<file path="src/rtl/light_level_controller.sv">
// Brightness sequencer: four-level button FSM, per-period duty fade toward the
// level target, and a registered PWM compare against the shared period counter.
module light_level_controller #(
    parameter int PERIOD_MAX = 999,
    parameter int LOW_DUTY   = 250,
    parameter int MID_DUTY   = 500,
    parameter int HIGH_DUTY  = 900,
    parameter int FADE_STEP  = 50
) (
    input  logic       i_clk,
    input  logic       i_reset,
    input  logic [9:0] i_counter,
    input  logic       i_btn_next,
    input  logic       i_btn_off,
    output logic [1:0] o_level,
    output logic [9:0] o_duty,
    output logic       o_pwm,
    output logic       o_busy
);

    typedef enum logic [1:0] {
        OFF  = 2'd0,
        LOW  = 2'd1,
        MID  = 2'd2,
        HIGH = 2'd3
    } level_t;

    localparam logic [9:0]  LAST_CNT = 10'(PERIOD_MAX);
    localparam logic [10:0] STEP     = 11'(FADE_STEP);

    level_t     level_q, level_d;
    logic [9:0] target;
    logic [9:0] duty_q;

    // 11-bit arithmetic so the add cannot wrap and the subtract cannot underflow
    function automatic logic [9:0] fade_next(input logic [9:0] duty, input logic [9:0] tgt);
        logic [10:0] d, t, sum;
        d   = {1'b0, duty};
        t   = {1'b0, tgt};
        sum = d + STEP;
        if (d < t)
            fade_next = (sum > t) ? tgt : sum[9:0];
        else if (d > t)
            fade_next = ((d - t) > STEP) ? 10'(d - STEP) : tgt;
        else
            fade_next = duty;
    endfunction

    always_ff @(posedge i_clk or posedge i_reset) begin
        if (i_reset)
            level_q <= OFF;
        else
            level_q <= level_d;
    end

    always_comb begin
        level_d = level_q;
        if (i_btn_off)
            level_d = OFF;
        else if (i_btn_next)
            level_d = level_t'(level_q + 2'd1);
    end

    always_comb begin
        target = '0;
        case (level_q)
            OFF:  target = '0;
            LOW:  target = 10'(LOW_DUTY);
            MID:  target = 10'(MID_DUTY);
            HIGH: target = 10'(HIGH_DUTY);
            default: target = '0;
        endcase
    end

    // duty only moves on the last clock of a period so a period never sees two values
    always_ff @(posedge i_clk or posedge i_reset) begin
        if (i_reset)
            duty_q <= '0;
        else if (i_counter == LAST_CNT)
            duty_q <= fade_next(duty_q, target);
    end

    always_ff @(posedge i_clk or posedge i_reset) begin
        if (i_reset)
            o_pwm <= 1'b0;
        else
            o_pwm <= (i_counter < duty_q);
    end

    assign o_level = level_q;
    assign o_duty  = duty_q;
    assign o_busy  = (duty_q != target);

endmodule

</file>
<file path="config.mk">
export PLATFORM = asap7
export DESIGN_NAME = light_level_controller
export DESIGN_NICKNAME = d
export VERILOG_FILES = /design/src/rtl/light_level_controller.sv
export SDC_FILE = /design/constraint.sdc
export NUM_CORES = 1
export LEC_CHECK = 0
export BUFFER_PORTS_ARGS = -buffer_cell BUFx2_ASAP7_75t_R
export CORE_MARGIN = 1
export CORE_UTILIZATION = 40
export CORNER = TC
export DETAILED_ROUTE_END_ITERATION = 12
export SETUP_SLACK_MARGIN = 20.0
export SYNTH_ARGS = -nofsm -noshare
export SYNTH_HDL_FRONTEND = slang
export SYNTH_SLANG_ARGS = --single-unit
</file>
<file path="constraint.sdc">
# times in ps, capacitances in fF
create_clock -name i_clk -period 640 [get_ports i_clk]
set_input_delay 128 -clock i_clk [delete_from_list [all_inputs] [get_ports i_clk]]
set_output_delay 128 -clock i_clk [all_outputs]
set_load 2 [all_outputs]
</file>
==> out/results.txt, run 1 <==
DRT antenna net count: 0
largest net degree at the start of global routing: 28
asr flop ratio synth: 100%
worst min path class: flip-flop to flip-flop
cts hold-fix bufs: 0
final slew viol count: 0
Congestion Overflow GR: 0
final clock skew: 4.51 ps
minimum clock period: 537 ps
GR Layer Usage M4: 1.68%
Util after Layout: 44.8%
port bufs: 26
peak supply drop: 0.664 mV
Fin Setup TNS: 0 ps
DR WL M3: 408 um
Sw Ratio: 40.6%
RSZ-0062 raised after global routing: false
worst r2r src: o_duty[2]
NumNets Final: 318
MaxCap Viol Count: 0
Hold Path Cell Cnt: 2
Distinct cells, synth: 49
Clk Latency, worst-skew pair: 43 ps
first-pass GRT wire length: 1280 um
min-delay src: o_duty[6]
CP max stage cell: DFFASRHQNx1
Worst Path Required: 667 ps
Flop pwr share: 23.5%
DP HPWL: 608 um
Ports: 28
Clock power frac: 21.3%
Crit Path Category: flip-flop to flip-flop
average wire per standard cell: 2.18 um
DRC violations left: 0
Pre-antenna DRT Iters: 4
Bufs and invs on worst path: 1
Hold Vio Cnt, Final: 0
most common cell after layout, fill and taps aside: BUFx2
Die X: 11.2 um
Pleak: 33.6 nW
Seq cells post-synth: 12
register area share after synthesis: 13.4%
R2R cell count: 11
CTS tree: done
Min-Delay Endpoint: o_duty[6]
sw power: 0.0000343 W
Clock Root Buffer: BUFx2
Max stage delay on crit path: 109 ps
Longest Clk Path Bufs: 2
Max Fclk: 1860 MHz
M4 Wirelength: 68 um
drt total wl: 803 um
gr busiest metal: M2
Synth Flop Type: DFFASRHQNx1
share of post-route cells with drive strength above 1: 40.7%
pre-CTS WS: 111 ps
TritonCTS Buffers: 3
CP Capture Type: flip-flop
Post-CTS Repair Setup Buffers: 0
Int Power: 0.0000502 W
Die ar.: 126 um2
Startpoint Class: flip-flop
Clock Sink Count: 12
cell taking the most area after synthesis: DFFASRHQNx1
status: finished clean
Ys Warns: 1
pwr/cell area: 2300 nW/um2
CP Data Arrival Time: 564 ps
All-Layer GR Usage: 7.89%
measured slew at the worst slew-check pin: 133 ps
syn avg cell area: 0.122 um2
most frequent cells in the layout: 29 x BUFx2, 28 x AO21x1, 18 x NAND2x1, 18 x XNOR2x2, 17 x OR3x1
most frequent CP cell: AND4x2
post_cts resized: 0
Worst path top cell family by delay: simple AND/OR/NAND/NOR gates
vias in the first global route: 2,579
CTS HTree Levels: 1
final cycle utilization of the critical path: 83.9%
Core ar.: 81.8 um2
post-synthesis cell count: 278
Netlist Area Pre-Place: 34.0 um2
starting density of the core: 41.5%
row count: 33
combinational power share: 55.3%
critical path fanouts, max: 14
vias per inst: 7.64
CTS clk-pin slew, worst paths: 27 ps
total number of vias: 2,810
GR Util M2: 18.4%
R2R Path End: o_duty[2]
GP Congestion: 0.582
Rel. slew slack: 58.6%
post-synth top area share: 13.4%
Final setup viols: 0
diodes inserted: 0
Iteration-0 DRC Markers: 47
R2R Setup Slk: 103 ps
M3 usage: 17.0%
die height: 11.2 um
M2 WL: 313 um
cell chain of the critical path: INVx1 -> FAx1 -> NOR2x1 -> OR3x1 -> OA211x2 -> XNOR2x2 -> OR4x1 -> AND4x2 -> AO21x2 -> AND4x2 -> OR3x2
synth-to-layout area growth: 8.03%
post-route worst setup slack: 103 ps
final hold slack: 93.0 ps
Synth area leaders: DFFASRHQNx1 13%, XNOR2x2 8.5%, AO21x1 7.2%
## kinds of logic (layout without fill, tap and decap cells)
logic type / Yosys count / in the layout / share of synthesized area, %
fa+ha+maj: 8 / 8 / 3.31
flops: 12 / 12 / 13.4
other cells: 2 / 13 / 0.258
simple gates: 106 / 106 / 29.7
xor+xnor: 22 / 22 / 10.5
buf+inv: 43 / 56 / 10.5
compound gates: 85 / 85 / 32.4
## registers in the layout, indices dropped and copies added (netlist names)
register	cells
o_pwm	1
o_duty	9
o_level	2
## power by group through the flow
stage | logic (W) | registers, W | clock network [W]
floorplan | 0.0000426 | 0.0000196 | 0
global placement | 0.0000463 | 0.0000204 | 0
detailed placement | 0.0000464 | 0.0000204 | 0
CTS | 0.0000466 | 0.0000198 | 0.0000180
global route | 0.0000487 | 0.0000199 | 0.0000188
finish | 0.0000467 | 0.0000198 | 0.0000180
## per-stage QoR
step,total power [W],instance area [um2],instances
global route,0.0000875,36.7,368
finish,0.0000845,36.7,368
CTS,0.0000844,36.7,368
floorplan,0.0000623,34.4,289
detailed placement,0.0000668,36.3,364
global placement,0.0000667,36.3,364
## worst max-delay path by stage
| stage | from | to | slack (ps) | cells after the start |
|---|---|---|---|---|
| after floorplan | o_level[1] | o_duty[7] | 132 | 14 |
| after global placement | o_duty[2] | o_duty[2] | 121 | 11 |
| after detailed placement | o_duty[2] | o_duty[2] | 111 | 11 |
| after CTS | o_duty[2] | o_duty[2] | 108 | 11 |
| after global routing | o_duty[2] | o_duty[2] | 89 | 11 |
| final | o_duty[2] | o_duty[2] | 103 | 11 |
## worst reg2reg max path: stages (launching register included)
cell,delay (ps)
DFFASRHQNx1,109
INVx1,51
FAx1,53
NOR2x1,32
OR3x1,44
OA211x2,49
XNOR2x2,31
OR4x1,16
AND4x2,47
AO21x2,38
AND4x2,38
OR3x2,17
## synthesized netlist by cell type (2+ instances only)
library cell	n
BUFx6f	6
BUFx4f	6
XNOR2x2	18
AO22x1	4
NOR2x1	12
AO221x1	2
INVx2	3
AOI21x1	6
AND3x1	13
OR5x1	5
AO211x2	2
AND2x2	14
OR3x1	17
MAJx2	7
OA31x2	5
NAND2x1	18
INVx3	2
AND4x2	3
AOI22x1	3
BUFx2	5
XNOR2x1	2
OA21x2	6
INVx1	13
AO21x1	28
AOI211x1	5
BUFx3	6
XOR2x2	2
OR4x1	5
AOI221x1	6
OAI21x1	5
OA211x2	8
DFFASRHQNx1	12
AND2x4	2
NOR3x1	2
OR2x2	6
AND4x1	5
BUFx4	2
## metal layers
metal | up-vias | part of all wire (%)
M1 | 1040 | -
M2 | 1544 | 39
M3 | 199 | 51
M4 | 27 | 8.5
M5 | 0 | 1.6
M6 | 0 | 0
M7 | - | 0
## area by class of cell
cell class                 instances  area, um2
fill                             460       45.1
multi-input combinational        221       25.8
sequential                        12       4.55
timing repair buffer              34       2.60
tap                               66       1.92
inverter                          18      0.889
tie                               13      0.569
clock buffer                       4      0.394
(Power assumes the default switching activity.)
==> inputs of run 2 (changes only) <==
--- a/config.mk
+++ b/config.mk
@@ -5,6 +5,7 @@
 export SDC_FILE = /design/constraint.sdc
 export NUM_CORES = 1
 export LEC_CHECK = 0
+export ABC_AREA = 1
 export BUFFER_PORTS_ARGS = -buffer_cell BUFx2_ASAP7_75t_R
 export CORE_MARGIN = 1
 export CORE_UTILIZATION = 40
==> constraint.sdc (replaced) <==
# times in ps, capacitances in fF
create_clock -name i_clk -period 560 [get_ports i_clk]
set_input_delay 112 -clock i_clk [delete_from_list [all_inputs] [get_ports i_clk]]
set_output_delay 112 -clock i_clk [all_outputs]
set_load 2 [all_outputs]
==> run 2 against run 1 <==
Net effect:
- synthesized cell count is 1.1% higher
- hold slack worse by 12 ps
- wire length is 17% lower
- combinational power is 41% higher
- non-clock buffer count is 5 lower
- worst setup slack worse by 44 ps
- power is 33% higher
- first-iteration DRC count is 4.3% lower
- sequential power is 29% higher
- critical endpoint is now o_busy
==> out/results.txt, run 2 <==
status: finished clean
CTS tree: done
final clock skew: 2.77 ps (-1.74 ps)
R2R cell count: 16 (+5)
Worst Path Required: 448 ps (-219 ps)
CTS HTree Levels: 1 (unchanged)
Longest Clk Path Bufs: 2 (unchanged)
All-Layer GR Usage: 6.98% (-0.91 points)
Pre-antenna DRT Iters: 3 (-1)
final slew viol count: 0 (unchanged)
asr flop ratio synth: 100% (unchanged)
drt total wl: 667 um (-17%)
DP HPWL: 555 um (-8.8%)
port bufs: 26 (unchanged)
Clock power frac: 18.5% (-2.8 points)
worst min path class: primary input to flip-flop
Util after Layout: 46.1% (+1.2 points)
Fin Setup TNS: 0 ps (unchanged)
Clock Root Buffer: BUFx2
Die X: 11.0 um (-2.2%)
starting density of the core: 41.7% (+0.23 points)
largest net degree at the start of global routing: 17 (-39%)
Distinct cells, synth: 34 (-31%)
die height: 11.0 um (-2.2%)
diodes inserted: 0 (unchanged)
Core ar.: 77.0 um2 (-5.9%)
DP Area: 35.1 um2 (-3.3%)
Hold Path Cell Cnt: 2 (unchanged)
GP Congestion: 0.574 (-1.5%)
measured slew at the worst slew-check pin: 111 ps (-21.4 ps)
max FFs per register: 9 (unchanged)
DRT antenna net count: 0 (unchanged)
M2 WL: 300 um (-4.2%)
most frequent cells in the layout: 43 x NOR2x1, 35 x OAI21x1, 30 x INVx1, 30 x NAND2x1, 29 x BUFx2
DRC violations left: 0 (unchanged)
cell taking the most area after synthesis: DFFASRHQNx1
CTS clk-pin slew, worst paths: 25 ps (about the same)
R2R Path End: o_duty[1]
Crit. Startpoint: o_level[1]
CP Data Arrival Time: 388 ps (-176 ps)
Synth area leaders: DFFASRHQNx1 14%, OAI21x1 13%, NOR2x1 12%
row count: 32 (-3.0%)
Post-CTS Repair Setup Buffers: 0 (unchanged)
post-synthesis cell count: 281 (+1.1%)
Iteration-0 DRC Markers: 45 (-4.3%)
Flop pwr share: 22.8% (-0.7 points)
Seq cells post-synth: 12 (unchanged)
register area share after synthesis: 14.2% (+0.76 points)
RSZ-0062 raised after global routing: false
most common cell after layout, fill and taps aside: NOR2x1
sw power: 0.0000506 W (+48%)
Ports: 28 (unchanged)
peak supply drop: 0.871 mV (+31%)
Design Area, Final: 35.5 um2 (-3.3%)
DR WL M3: 317 um (-22%)
synth-to-layout area growth: 10.4%
Synth Flop Type: DFFASRHQNx1
TritonCTS Buffers: 3 (unchanged)
syn avg cell area: 0.114 um2 (-6.4%)
vias per inst: 6.43 (-16%)
first-pass GRT wire length: 1100 um (-14%)
M4 Wirelength: 31 um (-54%)
share of post-route cells with drive strength above 1: 28.7% (-12 points)
Rel. slew slack: 65.2% (+6.7 points)
Sw Ratio: 45.2% (+4.6 points)
Int Power: 0.0000614 W (+22%)
Crit Path Category: flip-flop to output pin
pwr/cell area: 3160 nW/um2 (+37%)
vias in the first global route: 2,298 (-11%)
most common library cells after synthesis: 43 x NOR2x1, 35 x OAI21x1, 30 x INVx1, 30 x NAND2x1, 25 x AOI21x1
cts hold-fix bufs: 0 (unchanged)
Clk Latency, worst-skew pair: 42 ps (about the same)
Clock Sink Count: 12 (unchanged)
post-synth top area share: 14.2% (+0.76 points)
critical path fanouts, max: 16 (+2)
average wire per standard cell: 1.78 um (-18%)
Netlist Area Pre-Place: 32.1 um2 (-5.4%)
total number of vias: 2,403 (-14%)
Max Fclk: 2000 MHz
minimum clock period: 500 ps
Startpoint Class: flip-flop
Hold Vio Cnt, Final: 0 (unchanged)
Worst setup endpoint: o_busy
combinational power share: 58.7% (+3.4 points)
CP Capture Type: output pin
Die ar.: 120 um2 (-4.4%)
worst r2r src: o_level[1]
NumNets Final: 326 (+2.5%)
top layer reached by signal wires: M5
Final setup viols: 0 (unchanged)
post_cts resized: 0 (unchanged)
Ys Warns: 1 (unchanged)
Pleak: 30.4 nW (-9.6%)
final cycle utilization of the critical path: 89.4%
MaxCap Viol Count: 0 (unchanged)
count leader, synth: NOR2x1
R2R Setup Slk: 96 ps (-8 ps)
Congestion Overflow GR: 0 (unchanged)
==> run 2: cell types whose count changed in the layout (fill, tap and decap cells not counted), sizes merged, moves of 7 or more <==
cell   change
NOR2      +32
OA211      -8
OAI21     +30
INV       +18
AO21      -16
AND4       -7
OR3       -18
NAND2     +11
XOR2      +21
XNOR2     -17
AND3      -11
AOI21     +19
==> run 2: area by class of cell <==
class | instances | area [um2]
sequential | 12 | 4.55
multi-input combinational | 216 | 24.2
inverter | 36 | 1.69
tie | 13 | 0.569
fill | 434 | 41.5
clock buffer | 4 | 0.394
timing repair buffer | 29 | 2.16
tap | 64 | 1.87
==> run 2: logic make-up after synthesis <==
logic type,share of synthesized area (%)
AO/OA/AOI/OAI,29.9
XOR/XNOR,13.0
adder cells (fa/ha/maj),1.45
buffers and inverters,10.1
flip-flops,14.2
other,0.272
AND/OR/NAND/NOR,31.2
==> run 2: per-layer routing <==
metal,vias up,track usage [%]
M2,1351,17.1
M4,22,1.46
M5,0,1.45
M6,0,0
M3,86,13.7
M7,-,0
M1,944,-
==> run 2: power groups by stage <==
stage                     clock network (W)   logic, W  registers (W)
after global routing              0.0000216  0.0000690      0.0000257
after floorplan                           0  0.0000616      0.0000236
final                             0.0000207  0.0000657      0.0000255
after detailed placement                  0  0.0000658      0.0000262
after global placement                    0  0.0000658      0.0000262
after CTS                         0.0000209  0.0000660      0.0000256
==> run 2: worst max-delay path, stage by stage, from the launching register on <==
cell and delay, ps:
DFFASRHQNx1 71, BUFx3 46, XOR2x2 63, XOR2x2 41, NAND3x1 25, INVx1 13
NAND2x1 41, BUFx2 37
==> run 2: how the worst min path moves through the flow <==
stage | start | end | slack, ps
2_1_floorplan | o_duty[9] | o_pwm | 81
3_3_place_gp | o_level[1] | o_level[1] | 86
3_5_place_dp | o_level[1] | o_level[1] | 88
4_1_cts | i_counter[9] | o_pwm | 80
5_1_grt | i_counter[9] | o_pwm | 79
6_report | i_counter[9] | o_pwm | 81
==> run 2: per-stage QoR <==
step	worst slack, ps	hold slack [ps]	total power (W)	instances
6_report	59.6	80.6	0.000112	374
5_1_grt	47.1	79.0	0.000116	374
4_1_cts	61.0	79.8	0.000112	374
3_5_place_dp	90.8	88.1	0.0000920	370
3_3_place_gp	102	86.0	0.0000920	370
2_1_floorplan	92.2	81.2	0.0000852	292
